Note: the PDK is modified. The flow below ran on IHP SG13G2 with a modified .lib file, in which the cells' delays, pin capacitances and power were randomly rescaled. The results are therefore not those of the original IHP SG13G2. The other PDK files (.lef, .gds, wire RC) are unchanged.

<file path="src/rtl/mode_counter_pkg.sv">
`default_nettype none
// ============================================================================
//  Module      : mode_counter_pkg
//  Description : Shared types and constants for the mode_counter timer/counter.
//  Revision    : 1.0 - initial release
// ============================================================================
package mode_counter_pkg;

    // Controller states: stopped, counting, and latched-at-terminal
    typedef enum logic [1:0] {
        IDLE = 2'd0,
        RUN  = 2'd1,
        DONE = 2'd2
    } state_e;

    // Encoding of the dir input
    localparam logic DIR_UP   = 1'b0;
    localparam logic DIR_DOWN = 1'b1;

endpackage : mode_counter_pkg
`default_nettype wire

</file>
<file path="src/rtl/mode_counter_prescaler.sv">
`default_nettype none
// ============================================================================
//  Module      : mode_counter_prescaler
//  Description : Clock-enable divider. While enabled it produces a tick every
//                prescale+1 cycles; clear restarts the divide cycle.
//  Revision    : 1.0 - initial release
// ============================================================================
module mode_counter_prescaler #(
    parameter int PRESCALE_WIDTH = 8
) (
    input  logic                      clk,
    input  logic                      rst,
    input  logic                      clear,
    input  logic                      enable,
    input  logic [PRESCALE_WIDTH-1:0] prescale,
    output logic                      tick
);

    localparam logic [PRESCALE_WIDTH-1:0] PSC_ONE = {{(PRESCALE_WIDTH-1){1'b0}}, 1'b1};

    logic [PRESCALE_WIDTH-1:0] psc_q;
    logic [PRESCALE_WIDTH-1:0] psc_d;
    logic                      psc_match;

    // The compare is against the live prescale value, so a mid-run change that
    // leaves psc above the new value lets psc run up and wrap before matching.
    assign psc_match = (psc_q == prescale);
    assign tick      = enable && psc_match;

    // Next divider value: clear wins, then advance or restart while enabled
    always_comb begin
        psc_d = psc_q;
        if (clear) begin
            psc_d = '0;
        end else if (enable) begin
            if (psc_match) begin
                psc_d = '0;
            end else begin
                psc_d = psc_q + PSC_ONE;
            end
        end
    end

    // Divider register
    always_ff @(posedge clk) begin
        if (rst) begin
            psc_q <= '0;
        end else begin
            psc_q <= psc_d;
        end
    end

endmodule : mode_counter_prescaler
`default_nettype wire

</file>
<file path="src/rtl/mode_counter.sv">
`default_nettype none
// ============================================================================
//  Module      : mode_counter
//  Description : General-purpose timer/counter with up/down direction,
//                programmable limit, wrap or one-shot stop, prescaler,
//                start/stop control, terminal-count pulse and done flag.
//  Revision    : 1.0 - initial release
// ============================================================================
module mode_counter
    import mode_counter_pkg::*;
#(
    parameter int COUNT_WIDTH    = 16,
    parameter int PRESCALE_WIDTH = 8
) (
    input  logic                      clk,
    input  logic                      rst,
    input  logic                      load,
    input  logic [COUNT_WIDTH-1:0]    load_in,
    input  logic [COUNT_WIDTH-1:0]    limit,
    input  logic [PRESCALE_WIDTH-1:0] prescale,
    input  logic                      start,
    input  logic                      stop,
    input  logic                      dir,
    input  logic                      one_shot,
    output logic [COUNT_WIDTH-1:0]    count,
    output logic                      tc,
    output logic                      running,
    output logic                      done
);

    localparam logic [COUNT_WIDTH-1:0] CNT_ONE = {{(COUNT_WIDTH-1){1'b0}}, 1'b1};

    state_e                 state_q;
    state_e                 state_d;
    logic [COUNT_WIDTH-1:0] count_q;
    logic [COUNT_WIDTH-1:0] count_d;
    logic                   tc_q;
    logic                   tc_d;

    logic                   tick;
    logic                   psc_clear;
    logic                   psc_enable;

    // The divider only runs in RUN; any command that (re)starts or halts the
    // counter restarts the divide cycle. start while already running is a
    // no-op and must not disturb the divider phase.
    assign psc_enable = (state_q == RUN);
    assign psc_clear  = stop || load || (start && (state_q != RUN));

    mode_counter_prescaler #(
        .PRESCALE_WIDTH (PRESCALE_WIDTH)
    ) u_prescaler (
        .clk      (clk),
        .rst      (rst),
        .clear    (psc_clear),
        .enable   (psc_enable),
        .prescale (prescale),
        .tick     (tick)
    );

    // Next state, count and tc: stop > load/start > tick
    always_comb begin
        state_d = state_q;
        count_d = count_q;
        tc_d    = 1'b0;

        if (stop) begin
            state_d = IDLE;
            if (load) begin
                count_d = load_in;
            end
        end else if (load || start) begin
            if (load) begin
                count_d = load_in;
            end
            if (start && (state_q != RUN)) begin
                state_d = RUN;
            end else if (load && (state_q == DONE)) begin
                state_d = IDLE;
            end
        end else if (tick) begin
            if (dir == DIR_UP) begin
                if (count_q >= limit) begin
                    tc_d = 1'b1;
                    if (one_shot) begin
                        state_d = DONE;
                    end else begin
                        count_d = '0;
                    end
                end else begin
                    count_d = count_q + CNT_ONE;
                end
            end else begin
                if (count_q == '0) begin
                    tc_d = 1'b1;
                    if (one_shot) begin
                        state_d = DONE;
                    end else begin
                        count_d = limit;
                    end
                end else begin
                    count_d = count_q - CNT_ONE;
                end
            end
        end
    end

    // State, count and terminal-count registers
    always_ff @(posedge clk) begin
        if (rst) begin
            state_q <= IDLE;
            count_q <= '0;
            tc_q    <= 1'b0;
        end else begin
            state_q <= state_d;
            count_q <= count_d;
            tc_q    <= tc_d;
        end
    end

    assign count   = count_q;
    assign tc      = tc_q;
    assign running = (state_q == RUN);
    assign done    = (state_q == DONE);

endmodule : mode_counter
`default_nettype wire

</file>
<file path="config.mk">
export PLATFORM = ihp-sg13g2
export DESIGN_NAME = mode_counter
export DESIGN_NICKNAME = d
export VERILOG_FILES = /design/src/rtl/mode_counter_pkg.sv /design/src/rtl/mode_counter_prescaler.sv /design/src/rtl/mode_counter.sv
export SDC_FILE = /design/constraint.sdc
export NUM_CORES = 1
export LEC_CHECK = 0
export ABC_CLOCK_PERIOD_IN_PS = 2250
export BUFFER_PORTS_ARGS = -buffer_cell sg13g2_buf_2
export CELL_PAD_IN_SITES_DETAIL_PLACEMENT = 1
export CELL_PAD_IN_SITES_GLOBAL_PLACEMENT = 2
export CORE_MARGIN = 24
export CORE_UTILIZATION = 35
export CTS_CLUSTER_DIAMETER = 30
export DETAILED_ROUTE_END_ITERATION = 7
export LIB_FILES = /design/modified/sg13g2_stdcell_typ_1p20V_25C.lib
export PLACE_DENSITY_LB_ADDON = 0.1
export SLEW_MARGIN = 20
export SYNTH_ARGS = -nofsm -noshare
export SYNTH_HDL_FRONTEND = slang
export SYNTH_HIERARCHICAL = 1
export SYNTH_SLANG_ARGS = --single-unit
</file>
<file path="constraint.sdc">
create_clock -name clk -period 2.25 [get_ports clk]
set_input_delay 0.45 -clock clk [delete_from_list [all_inputs] [get_ports clk]]
set_output_delay 0.45 -clock clk [all_outputs]
set_load 0.05 [all_outputs]
</file>
<file path="ihp-sg13g2_excerpts/config.mk">
# Excerpt of ihp-sg13g2/config.mk
# The design's config.mk overrides what is set with ?=.
export DONT_USE_CELLS += \
sg13g2_lgcp_1 \
sg13g2_sighold \
sg13g2_slgcp_1 \
sg13g2_dfrbp_2
export IO_PLACER_V ?= Metal2
export IO_PLACER_H ?= Metal3
export CORE_MARGIN ?= 17.5
export PLACE_DENSITY ?= 0.65
export MIN_ROUTING_LAYER    ?= Metal2
export MAX_ROUTING_LAYER    ?= Metal5
</file>
<file path="ihp-sg13g2_excerpts/tech.lef">
# Excerpt of ihp-sg13g2/lef/sg13g2_tech.lef
LAYER Metal1
  TYPE ROUTING ;
  DIRECTION HORIZONTAL ;
  PITCH 0.42 ;
  WIDTH 0.16 ;
END Metal1
LAYER Metal2
  TYPE ROUTING ;
  DIRECTION VERTICAL ;
  PITCH 0.48 ;
  WIDTH 0.20 ;
END Metal2
LAYER Metal3
  TYPE ROUTING ;
  DIRECTION HORIZONTAL ;
  PITCH 0.42 ;
  WIDTH 0.20 ;
END Metal3
LAYER Metal4
  TYPE ROUTING ;
  DIRECTION VERTICAL ;
  PITCH 0.48 ;
  WIDTH 0.20 ;
END Metal4
LAYER Metal5
  TYPE ROUTING ;
  DIRECTION HORIZONTAL ;
  PITCH 0.42 ;
  WIDTH 0.20 ;
END Metal5
# Excerpt of ihp-sg13g2/lef/sg13g2_stdcell.lef
SITE CoreSite
  CLASS CORE ;
  SIZE 0.48 BY 3.78 ;
END CoreSite
</file>
<file path="ihp-sg13g2_excerpts/setRC.tcl">
# Excerpt of ihp-sg13g2/setRC.tcl
# kohm/um and pF/um, for estimates until the routed wires are extracted.
set_layer_rc -layer Metal2 -resistance 2.53519E-03 -capacitance 1.69121E-04
set_layer_rc -layer Metal3 -resistance 1.54329E-03 -capacitance 1.82832E-04
set_layer_rc -layer Metal4 -resistance 6.31424E-04 -capacitance 1.66454E-04
set_layer_rc -layer Metal5 -resistance 6.84051E-04 -capacitance 8.57431E-05
set_wire_rc -signal -resistance 2.07259E-03 -capacitance 1.73072E-04
set_wire_rc -clock -resistance 2.48603E-03 -capacitance 1.44812E-04
</file>
<file path="ihp-sg13g2_excerpts/modified/cells.lib">
/* modified .lib (not the original values) */
/* An excerpt, not the whole library; the values are the modified ones that the flow read. Cells:
   for some kinds of gate, the type with the most instances after synthesis. It also covers part of
   the worst setup path after layout. Some of that path's arcs have their delay table, with only the
   index points near the path's slews and loads. Where several tables fit an arc's edges, the
   slowest sets its delay; tables that set no delay on this path are left out. Further tables are
   examples, with their first few index points only. Other cells, attributes and tables are omitted.
   */
/* /design/modified/sg13g2_stdcell_typ_1p20V_25C.lib (modified) */
library (sg13g2_stdcell_typ_1p20V_25C) {
  delay_model : table_lookup;
  capacitive_load_unit (1,pf);
  leakage_power_unit : "1pW";
  time_unit : "1ns";
  voltage_unit : "1V";
  nom_voltage : 1.2;
  power_lut_template (POWER_7x7ds1) {
    variable_1 : input_transition_time;
    variable_2 : total_output_net_capacitance;
  }
  lu_table_template (TIMING_DELAY_7x7ds1) {
    variable_1 : input_net_transition;
    variable_2 : total_output_net_capacitance;
  }
  power_lut_template (passive_POWER_7x1ds1) {
    variable_1 : input_transition_time;
  }
  cell (sg13g2_a21oi_2) {
    area : 14.5152;
    pin (Y) {
      direction : "output";
      function : "!((A1*A2)+B1)";
      max_capacitance : 0.6;
      timing () {
        related_pin : "A1";
        timing_sense : negative_unate;
        timing_type : combinational;
        cell_rise (TIMING_DELAY_7x7ds1) {
          index_1 ("0.0186, 0.0966, 0.174");
          index_2 ("0.001, 0.0468, 0.078");
          values ( \
            "0.043543, 0.18209, 0.274382", \
            "0.0686439, 0.215111, 0.307872", \
            "0.0818444, 0.242781, 0.336709" \
          );
        }
      }
    }
    pin (A1) {
      direction : "input";
      capacitance : 0.00430165;
    }
    pin (A2) {
      direction : "input";
      capacitance : 0.00449941;
    }
    pin (B1) {
      direction : "input";
      capacitance : 0.00417368;
    }
  }
  cell (sg13g2_a221oi_1) {
    area : 14.5152;
    cell_leakage_power : 246.255;
    pin (Y) {
      direction : "output";
      function : "!((A1*A2)+(B1*B2)+C1)";
      max_capacitance : 0.3;
      internal_power () {
        related_pin : "C1";
        rise_power (POWER_7x7ds1) {
          index_1 ("0.0186, 0.0966");
          index_2 ("0.001, 0.0234");
          values ( \
            "0.00239026, 0.00259067", \
            "0.00229837, 0.00243739" \
          );
        }
      }
    }
    pin (A1) {
      direction : "input";
      capacitance : 0.00219525;
    }
    pin (A2) {
      direction : "input";
      capacitance : 0.00222183;
    }
    pin (B1) {
      direction : "input";
      capacitance : 0.00216415;
    }
    pin (B2) {
      direction : "input";
      capacitance : 0.00223524;
    }
    pin (C1) {
      direction : "input";
      capacitance : 0.00211337;
    }
  }
  cell (sg13g2_and4_1) {
    area : 14.5152;
    cell_leakage_power : 235.459;
    pin (X) {
      direction : "output";
      function : "(A*B*C*D)";
      max_capacitance : 0.3;
      timing () {
        related_pin : "A";
        timing_sense : positive_unate;
        timing_type : combinational;
        cell_rise (TIMING_DELAY_7x7ds1) {
          index_1 ("0.0186, 0.0966, 0.174");
          index_2 ("0.001, 0.0234, 0.039");
          values ( \
            "0.175226, 0.302841, 0.373016", \
            "0.221544, 0.350216, 0.420266", \
            "0.259375, 0.389458, 0.459975" \
          );
        }
      }
    }
    pin (A) {
      direction : "input";
      capacitance : 0.00267784;
    }
    pin (B) {
      direction : "input";
      capacitance : 0.00282024;
    }
    pin (C) {
      direction : "input";
      capacitance : 0.00281504;
    }
    pin (D) {
      direction : "input";
      capacitance : 0.00282404;
    }
  }
  cell (sg13g2_buf_1) {
    area : 7.2576;
    cell_leakage_power : 118.039;
    pin (X) {
      direction : "output";
      function : "A";
      max_capacitance : 0.3;
    }
    pin (A) {
      direction : "input";
      capacitance : 0.00181071;
    }
  }
  cell (sg13g2_buf_2) {
    area : 9.072;
    pin (X) {
      direction : "output";
      function : "A";
      max_capacitance : 0.6;
      timing () {
        related_pin : "A";
        timing_sense : positive_unate;
        timing_type : combinational;
        cell_rise (TIMING_DELAY_7x7ds1) {
          index_1 ("0.0186, 0.0966, 0.174");
          index_2 ("0.001, 0.0468, 0.078");
          values ( \
            "0.081299, 0.182993, 0.246452", \
            "0.135587, 0.238848, 0.302238", \
            "0.170713, 0.276122, 0.339609" \
          );
        }
      }
    }
    pin (A) {
      direction : "input";
      capacitance : 0.00209541;
    }
  }
  cell (sg13g2_dfrbpq_1) {
    area : 48.9888;
    cell_leakage_power : 433.939;
    pin (Q) {
      direction : "output";
      function : "IQ";
      max_capacitance : 0.3;
    }
    pin (CLK) {
      direction : "input";
      capacitance : 0.00224344;
      internal_power () {
        rise_power (passive_POWER_7x1ds1) {
          index_1 ("0.0186, 0.0966, 0.174");
          values ( \
            "0.00618621, 0.00596988, 0.00598466" \
          );
        }
      }
    }
    pin (D) {
      direction : "input";
      capacitance : 0.00114989;
    }
    pin (RESET_B) {
      direction : "input";
      capacitance : 0.00412019;
    }
    ff (IQ,IQN) {
      clear : "RESET_B'";
      clocked_on : "CLK";
      next_state : "D";
    }
  }
  cell (sg13g2_dfrbpq_2) {
    area : 50.8032;
    pin (Q) {
      direction : "output";
      function : "IQ";
      max_capacitance : 0.6;
      timing () {
        related_pin : "CLK";
        timing_sense : non_unate;
        timing_type : rising_edge;
        cell_rise (TIMING_DELAY_7x7ds1) {
          index_1 ("0.0186, 0.0966, 0.174");
          index_2 ("0.001, 0.0468");
          values ( \
            "0.1993, 0.284702", \
            "0.243983, 0.329374", \
            "0.274551, 0.359923" \
          );
        }
      }
    }
    pin (CLK) {
      direction : "input";
      capacitance : 0.00225104;
    }
    pin (D) {
      direction : "input";
      capacitance : 0.00115286;
    }
    pin (RESET_B) {
      direction : "input";
      capacitance : 0.00415588;
    }
    ff (IQ,IQN) {
      clear : "RESET_B'";
      clocked_on : "CLK";
      next_state : "D";
    }
  }
  cell (sg13g2_inv_1) {
    area : 5.4432;
    cell_leakage_power : 68.6735;
    pin (Y) {
      direction : "output";
      function : "!(A)";
      max_capacitance : 0.3;
      timing () {
        related_pin : "A";
        timing_sense : negative_unate;
        timing_type : combinational;
        cell_rise (TIMING_DELAY_7x7ds1) {
          index_1 ("0.0186, 0.0966, 0.174");
          index_2 ("0.001, 0.0234, 0.039");
          values ( \
            "0.0176856, 0.0730113, 0.110198", \
            "0.0342567, 0.109546, 0.148214", \
            "0.042535, 0.138486, 0.181664" \
          );
        }
      }
    }
    pin (A) {
      direction : "input";
      capacitance : 0.00263805;
    }
  }
  cell (sg13g2_mux2_1) {
    area : 18.144;
    cell_leakage_power : 270.973;
    pin (X) {
      direction : "output";
      function : "(!S*A0)+(S*A1)";
      max_capacitance : 0.3;
      timing () {
        related_pin : "A0";
        timing_sense : positive_unate;
        timing_type : combinational;
        cell_rise (TIMING_DELAY_7x7ds1) {
          index_1 ("0.0186, 0.0966, 0.174");
          index_2 ("0.001, 0.0234");
          values ( \
            "0.0878716, 0.166418", \
            "0.127371, 0.206288", \
            "0.154251, 0.234161" \
          );
        }
      }
    }
    pin (A0) {
      direction : "input";
      capacitance : 0.00228005;
    }
    pin (A1) {
      direction : "input";
      capacitance : 0.00236538;
    }
    pin (S) {
      direction : "input";
      capacitance : 0.00414125;
    }
  }
  cell (sg13g2_nand2_1) {
    area : 7.2576;
    cell_leakage_power : 95.0574;
    pin (Y) {
      direction : "output";
      function : "!(A*B)";
      max_capacitance : 0.3;
      timing () {
        related_pin : "A";
        timing_sense : negative_unate;
        timing_type : combinational;
        cell_rise (TIMING_DELAY_7x7ds1) {
          index_1 ("0.0186, 0.0966");
          index_2 ("0.001, 0.0234");
          values ( \
            "0.0209006, 0.0799115", \
            "0.0402092, 0.119152" \
          );
        }
      }
    }
    pin (A) {
      direction : "input";
      capacitance : 0.00279935;
    }
    pin (B) {
      direction : "input";
      capacitance : 0.00288878;
    }
  }
  cell (sg13g2_nor2_1) {
    area : 7.2576;
    cell_leakage_power : 60.5342;
    pin (Y) {
      direction : "output";
      function : "!(A+B)";
      max_capacitance : 0.3;
      timing () {
        related_pin : "B";
        timing_sense : negative_unate;
        timing_type : combinational;
        cell_fall (TIMING_DELAY_7x7ds1) {
          index_1 ("0.0966, 0.174");
          index_2 ("0.001, 0.0234");
          values ( \
            "0.0626349, 0.173682", \
            "0.0790882, 0.223528" \
          );
        }
      }
    }
    pin (A) {
      direction : "input";
      capacitance : 0.00334475;
    }
    pin (B) {
      direction : "input";
      capacitance : 0.00321097;
    }
  }
  cell (sg13g2_nor2b_2) {
    area : 12.7008;
    pin (Y) {
      direction : "output";
      function : "!(A+!B_N)";
      max_capacitance : 0.6;
      timing () {
        related_pin : "B_N";
        timing_sense : positive_unate;
        timing_type : combinational;
        cell_rise (TIMING_DELAY_7x7ds1) {
          index_1 ("0.0186, 0.0966, 0.174");
          index_2 ("0.001, 0.0468");
          values ( \
            "0.113908, 0.310274", \
            "0.169047, 0.365584", \
            "0.205654, 0.403341" \
          );
        }
      }
    }
    pin (A) {
      direction : "input";
      capacitance : 0.00623882;
    }
    pin (B_N) {
      direction : "input";
      capacitance : 0.00294852;
    }
  }
  cell (sg13g2_o21ai_1) {
    area : 9.072;
    cell_leakage_power : 94.98;
    pin (Y) {
      direction : "output";
      function : "!((A1+A2)*B1)";
      max_capacitance : 0.3;
      timing () {
        related_pin : "B1";
        timing_sense : negative_unate;
        timing_type : combinational;
        when : "(!A1 * A2)";
        cell_fall (TIMING_DELAY_7x7ds1) {
          index_1 ("0.0966, 0.174");
          index_2 ("0.001, 0.0234");
          values ( \
            "0.0585033, 0.187992", \
            "0.0710864, 0.22647" \
          );
        }
      }
      internal_power () {
        related_pin : "B1";
        rise_power (POWER_7x7ds1) {
          index_1 ("0.0186, 0.0966, 0.174");
          index_2 ("0.001, 0.0234");
          values ( \
            "0.00153626, 0.00200214", \
            "0.00139714, 0.00178803", \
            "0.00153165, 0.00165681" \
          );
        }
      }
    }
    pin (A1) {
      direction : "input";
      capacitance : 0.00350641;
    }
    pin (A2) {
      direction : "input";
      capacitance : 0.00347422;
    }
    pin (B1) {
      direction : "input";
      capacitance : 0.00333802;
    }
  }
  cell (sg13g2_or2_1) {
    area : 9.072;
    cell_leakage_power : 114.895;
    pin (X) {
      direction : "output";
      function : "(A+B)";
      max_capacitance : 0.3;
    }
    pin (A) {
      direction : "input";
      capacitance : 0.00241938;
    }
    pin (B) {
      direction : "input";
      capacitance : 0.00225118;
    }
  }
  cell (sg13g2_or4_1) {
    area : 14.5152;
    pin (X) {
      direction : "output";
      function : "(A+B+C+D)";
      max_capacitance : 0.3;
      timing () {
        related_pin : "B";
        timing_sense : positive_unate;
        timing_type : combinational;
        cell_fall (TIMING_DELAY_7x7ds1) {
          index_1 ("0.0186, 0.0966");
          index_2 ("0.001, 0.0234, 0.039");
          values ( \
            "0.165006, 0.244115, 0.28164", \
            "0.189144, 0.268396, 0.306087" \
          );
        }
      }
    }
    pin (A) {
      direction : "input";
      capacitance : 0.00253609;
    }
    pin (B) {
      direction : "input";
      capacitance : 0.00244721;
    }
    pin (C) {
      direction : "input";
      capacitance : 0.0024151;
    }
    pin (D) {
      direction : "input";
      capacitance : 0.00233464;
    }
  }
  cell (sg13g2_tiehi) {
    area : 7.2576;
    cell_leakage_power : 65.6147;
    pin (L_HI) {
      direction : "output";
      function : "1";
    }
  }
  cell (sg13g2_xor2_1) {
    area : 14.5152;
    cell_leakage_power : 221.78;
    pin (X) {
      direction : "output";
      function : "(A^B)";
      max_capacitance : 0.3;
      timing () {
        related_pin : "A";
        timing_sense : non_unate;
        timing_type : combinational;
        cell_rise (TIMING_DELAY_7x7ds1) {
          index_1 ("0.0186, 0.0966");
          index_2 ("0.001, 0.0234, 0.039");
          values ( \
            "0.0892638, 0.289814, 0.42717", \
            "0.132756, 0.340126, 0.477929" \
          );
        }
      }
    }
    pin (A) {
      direction : "input";
      capacitance : 0.00465367;
    }
    pin (B) {
      direction : "input";
      capacitance : 0.00415984;
    }
  }
}
</file>
(results with the modified .lib)
Cells and area after synthesis, for the excerpt's cell types
{"lib_cell": "o21ai_1", "n": 48, "total_area_um2": 435.5}
{"lib_cell": "nand2_1", "n": 35, "total_area_um2": 254.0}
{"lib_cell": "inv_1", "n": 28, "total_area_um2": 152.4}
{"lib_cell": "dfrbpq_1", "n": 27, "total_area_um2": 1322.7}
{"lib_cell": "nor2_1", "n": 25, "total_area_um2": 181.4}
{"lib_cell": "a221oi_1", "n": 21, "total_area_um2": 304.8}
{"lib_cell": "xor2_1", "n": 15, "total_area_um2": 217.7}
{"lib_cell": "and4_1", "n": 14, "total_area_um2": 203.2}
{"lib_cell": "buf_1", "n": 12, "total_area_um2": 87.1}
{"lib_cell": "buf_2", "n": 9, "total_area_um2": 81.6}
{"lib_cell": "or2_1", "n": 6, "total_area_um2": 54.4}
{"lib_cell": "mux2_1", "n": 5, "total_area_um2": 90.7}
{"lib_cell": "or4_1", "n": 2, "total_area_um2": 29.0}
{"lib_cell": "tiehi", "n": 2, "total_area_um2": 14.5}
{"lib_cell": "a21oi_2", "n": 1, "total_area_um2": 14.5}
{"lib_cell": "nor2b_2", "n": 1, "total_area_um2": 12.7}
{"lib_cell": "types not in the excerpt (19)", "n": 160, "total_area_um2": 1732.4}
{"lib_cell": "total", "n": 411, "total_area_um2": 5188.8}

Cell delays on the worst setup path of the routed design
Extracted parasitics: loads include the wires, and delays are computed at the effective capacitance, not at the whole load.
{"block": "layout_path_start", "path_kind": "flip-flop to flip-flop", "launch_clk_at_ns": 0.2947}
{"lib_cell": "dfrbpq_2", "pins": "CLK -> Q", "edges": "rise -> rise", "input_wire_delay_ns": 0.0000, "input_transition_ns": 0.0784, "output_load_pF": 0.0175, "arc_delay_ns": 0.2642}
{"lib_cell": "buf_2", "pins": "A -> X", "edges": "rise -> rise", "input_wire_delay_ns": 0.0002, "input_transition_ns": 0.0574, "output_load_pF": 0.0108, "arc_delay_ns": 0.1301}
{"lib_cell": "nor2b_2", "pins": "B_N -> Y", "edges": "rise -> rise", "input_wire_delay_ns": 0.0001, "input_transition_ns": 0.0496, "output_load_pF": 0.0192, "arc_delay_ns": 0.2137}
{"lib_cell": "nor4_2", "pins": "D -> Y", "edges": "rise -> fall", "input_wire_delay_ns": 0.0001, "input_transition_ns": 0.1406, "output_load_pF": 0.0080, "arc_delay_ns": 0.0984}
{"lib_cell": "o21ai_1", "pins": "B1 -> Y", "edges": "fall -> rise", "input_wire_delay_ns": 0.0001, "input_transition_ns": 0.0734, "output_load_pF": 0.0098, "arc_delay_ns": 0.0899}
{"lib_cell": "nor2_1", "pins": "B -> Y", "edges": "rise -> fall", "input_wire_delay_ns": 0.0001, "input_transition_ns": 0.1509, "output_load_pF": 0.0041, "arc_delay_ns": 0.0927}
{"lib_cell": "or4_1", "pins": "B -> X", "edges": "fall -> fall", "input_wire_delay_ns": 0.0000, "input_transition_ns": 0.0625, "output_load_pF": 0.0277, "arc_delay_ns": 0.2679}
{"lib_cell": "buf_1", "pins": "A -> X", "edges": "fall -> fall", "input_wire_delay_ns": 0.0006, "input_transition_ns": 0.1061, "output_load_pF": 0.0089, "arc_delay_ns": 0.1567}
{"lib_cell": "a21oi_2", "pins": "A1 -> Y", "edges": "fall -> rise", "input_wire_delay_ns": 0.0001, "input_transition_ns": 0.0560, "output_load_pF": 0.0330, "arc_delay_ns": 0.1549}
{"lib_cell": "o21ai_1", "pins": "B1 -> Y", "edges": "rise -> fall", "input_wire_delay_ns": 0.0003, "input_transition_ns": 0.1650, "output_load_pF": 0.0202, "arc_delay_ns": 0.1996}
{"lib_cell": "buf_1", "pins": "A -> X", "edges": "fall -> fall", "input_wire_delay_ns": 0.0001, "input_transition_ns": 0.1740, "output_load_pF": 0.0082, "arc_delay_ns": 0.1799}
{"lib_cell": "a221oi_1", "pins": "A2 -> Y", "edges": "fall -> rise", "input_wire_delay_ns": 0.0001, "input_transition_ns": 0.0562, "output_load_pF": 0.0019, "arc_delay_ns": 0.1443}
{"block": "layout_capture", "arrival_time_ns": 2.2889, "t_required_ns": 2.3970, "path_slack_ns": 0.1081}

(results with the modified .lib)
==> summary.md <==
| Metric | Value |
|---|---|
| Starting Density | 36.5% |
| Later-pin clock latency in the skew report | 300 ps |
| Pwr Density | 146 nW/µm² |
| Area grow syn2layout | 25.5% |
| Drt pass-1 iters | 4 |
| Min cycle time layout | 2140 ps |
| Vias in the first global route | 3589 |
| CP required | 2400 ps |
| Final RePlAce weighted congestion | 0.515 |
| Critical Path Start Type | register |
| Top Ports | 66 |
| Vias/cell | 6.14 |
| CTS sink count | 27 |
| Worst Path Arrival | 2290 ps |
| WL/cell | 29.7 µm |
| Final setup vio count | 0 |
| F_max | 467 MHz |
| Flops & latches, synth | 27 |
| Top_reg_cell synth | dfrbpq_1 |
| Status | complete, no violations |
| Synth warn | 4 |
| Overall routing resource usage | 7.77% |
| Die Footprint | 28800 µm² |
| Gate Count Post-Synth | 411 |
| Cts bufs inserted | 5 |
| HPWL Detailed | 13800 µm |
| TritonCTS clock tree | built |
| Number of buffers inserted by hold repair at cts | 0 |
| Slew margin rel. | 85.3% |
| Fill cells | 1126 |
| Antenna Nets Post-Route | 0 |
| Placed insts | 543 |
| Final cell count without fillers | 568 |
| Critical path class | register to register |
| Die width | 170 µm |
| Post-Syn Area | 5190 µm² |
| DR iter-0 viols | 293 |
| Commonest non-fill, non-tap cell in the layout | buf_1 |
| Count of different cell masters after synthesis | 35 |
| Worst Max-Slew Pin Slew | 369 ps |
| Most frequent cells in the layout | buf_1, buf_2, o21ai_1, nand2_1, inv_1 |
| FF/Latch Area | 1340 µm² |
| Largest net degree at the start of global routing | 9 |
| # diodes | 0 |
| # DRC | 0 |
| First-pass GRT wire length | 25400 µm |
| Post-Route WL | 16900 µm |
| CP max FO | 6 |
| Tap Count | 0 |
| Multi-input gate area in the final layout | 3430 µm² |
| P_leak | 499 nW |
| GRT overflow | 0 |
| Pre-CTS setup slack | -238 ps |
| Via Count | 3489 |
| VDD IR-drop max | 0.00223 V |
| Antenna violations before repair | 0 |
| FP Rows | 31 |
| Share of cells above drive strength 1 | 19.2% |
| CTS Buffer Depth | 2 |
| Final clock period utilization by the worst path | 95.2% |
| Worst min path class | input port to register |
| Max-fanout violation count | 0 |
| Fin Hold WS | 394 ps |
| Crit end category | register |
| Clock transition at the registers of the reported paths | 90 ps |
| RSZ-0062 raised after global routing | true |
| Placed cell area | 6170 µm² |
| Port bufs | 65 |
| Fin. max-slew vios | 0 |
| CORE AREA | 14200 µm² |
| Fin Clk Skew | 19.8 ps |
| Seq/Total Area, Yosys | 25.5% |
| Die Span Y | 170 µm |
| Design area | 6510 µm² |
| # nets final | 615 |
| Final hold vios | 0 |
| Root Buffer | buf_4 |
| Avg Inst Size Synth | 12.6 µm² |
| Worst setup margin | 108 ps |
| Max-cap violations | 0 |
| H-tree depth | 2 |
-- logic make-up (layout without fill, tap and decap cells) --
family	count (synthesis)	after routing	synth area share, %
AO/OA/AOI/OAI	114	114	23.5
XOR/XNOR	25	25	6.99
buffers and inverters	57	189	9.13
flip-flops	27	27	25.5
multiplexers	5	5	1.75
other	2	27	0.280
AND/OR/NAND/NOR	181	181	32.9
-- layer usage --
layer   global-route usage [%]  routed length (µm)
Metal2                    20.0                9140
Metal3                    12.0                7310
Metal4                       0                 432
Metal5                       0                   6
-- per-stage QoR --
step	TNS [ps]	utilization, %	power, mW
2_1_floorplan	0	-	0.621
3_3_place_gp	-1590	43.4	0.745
3_5_place_dp	-2030	43.4	0.751
4_1_cts	0	44.1	0.937
5_1_grt	-151	45.8	1.02
6_report	0	45.8	0.951
-- synthesized netlist by cell type, types with 4 or more instances --
cell | number | area share, %
a21o_1 | 13 | 3.2
a21oi_1 | 21 | 3.7
a221oi_1 | 21 | 5.9
a22oi_1 | 10 | 2.1
and2_1 | 13 | 2.3
and4_1 | 14 | 3.9
buf_1 | 12 | 1.7
buf_2 | 9 | 1.6
buf_4 | 4 | 1.1
buf_8 | 4 | 1.8
dfrbpq_1 | 27 | 25
inv_1 | 28 | 2.9
mux2_1 | 5 | 1.7
nand2_1 | 35 | 4.9
nand2b_1 | 18 | 3.1
nand3_1 | 13 | 2.3
nand4_1 | 6 | 1.3
nor2_1 | 25 | 3.5
nor2b_1 | 12 | 2.1
nor3_1 | 13 | 2.3
nor4_1 | 13 | 2.7
o21ai_1 | 48 | 8.4
or2_1 | 6 | 1.0
xnor2_1 | 10 | 2.8
xor2_1 | 15 | 4.2
-- critical path, stage by stage, from the launching register on --
cell and delay [ps]:
dfrbpq_2 260, buf_2 130, nor2b_2 210, nor4_2 100
o21ai_1 90, nor2_1 90, or4_1 270, buf_1 160
a21oi_2 150, o21ai_1 200, buf_1 180, a221oi_1 140
-- report_power, final --
part	internal (mW)	switching, mW
clock	0.0698	0.109
sequential	0.378	0.0207
combinational	0.127	0.246
-- area by class of cell --
| cell class | count | area share (%) |
|---|---|---|
| Tie cell | 27 | 3.01 |
| Timing Repair Buffer | 154 | 20.1 |
| Inverter | 28 | 2.34 |
| Sequential cell | 27 | 20.6 |
| Clock buffer | 6 | 1.23 |
| Multi-Input combinational cell | 325 | 52.7 |
| Clock inverter | 1 | 0.0836 |
-- registers in the layout, summed over array words and instances (netlist names) --
signal             count
count                 16
state_q                2
tc                     1
u_prescaler/psc_q      8
-- repair_timing --
| action | 4_1_cts | 5_1_grt |
|---|---|---|
| pin swaps | 1 | 13 |
| setup endpoints to repair | 11 | 17 |
| gates resized for setup | 2 | 27 |
| setup buffers | 1 | 17 |
| endpoints found under the hold margin | 0 | 0 |
-- worst paths after layout --
check | startpoint | to | slack [ps] | cells after the start
worst min register to register | state_q[0] | state_q[0] | 420 | 2
worst max register to register | count[9] | count[1] | 110 | 11
worst min-delay path | rst | count[12] | 390 | 2
worst max-delay path | count[9] | count[1] | 110 | 11
Power figures use the tool's default switching activity.
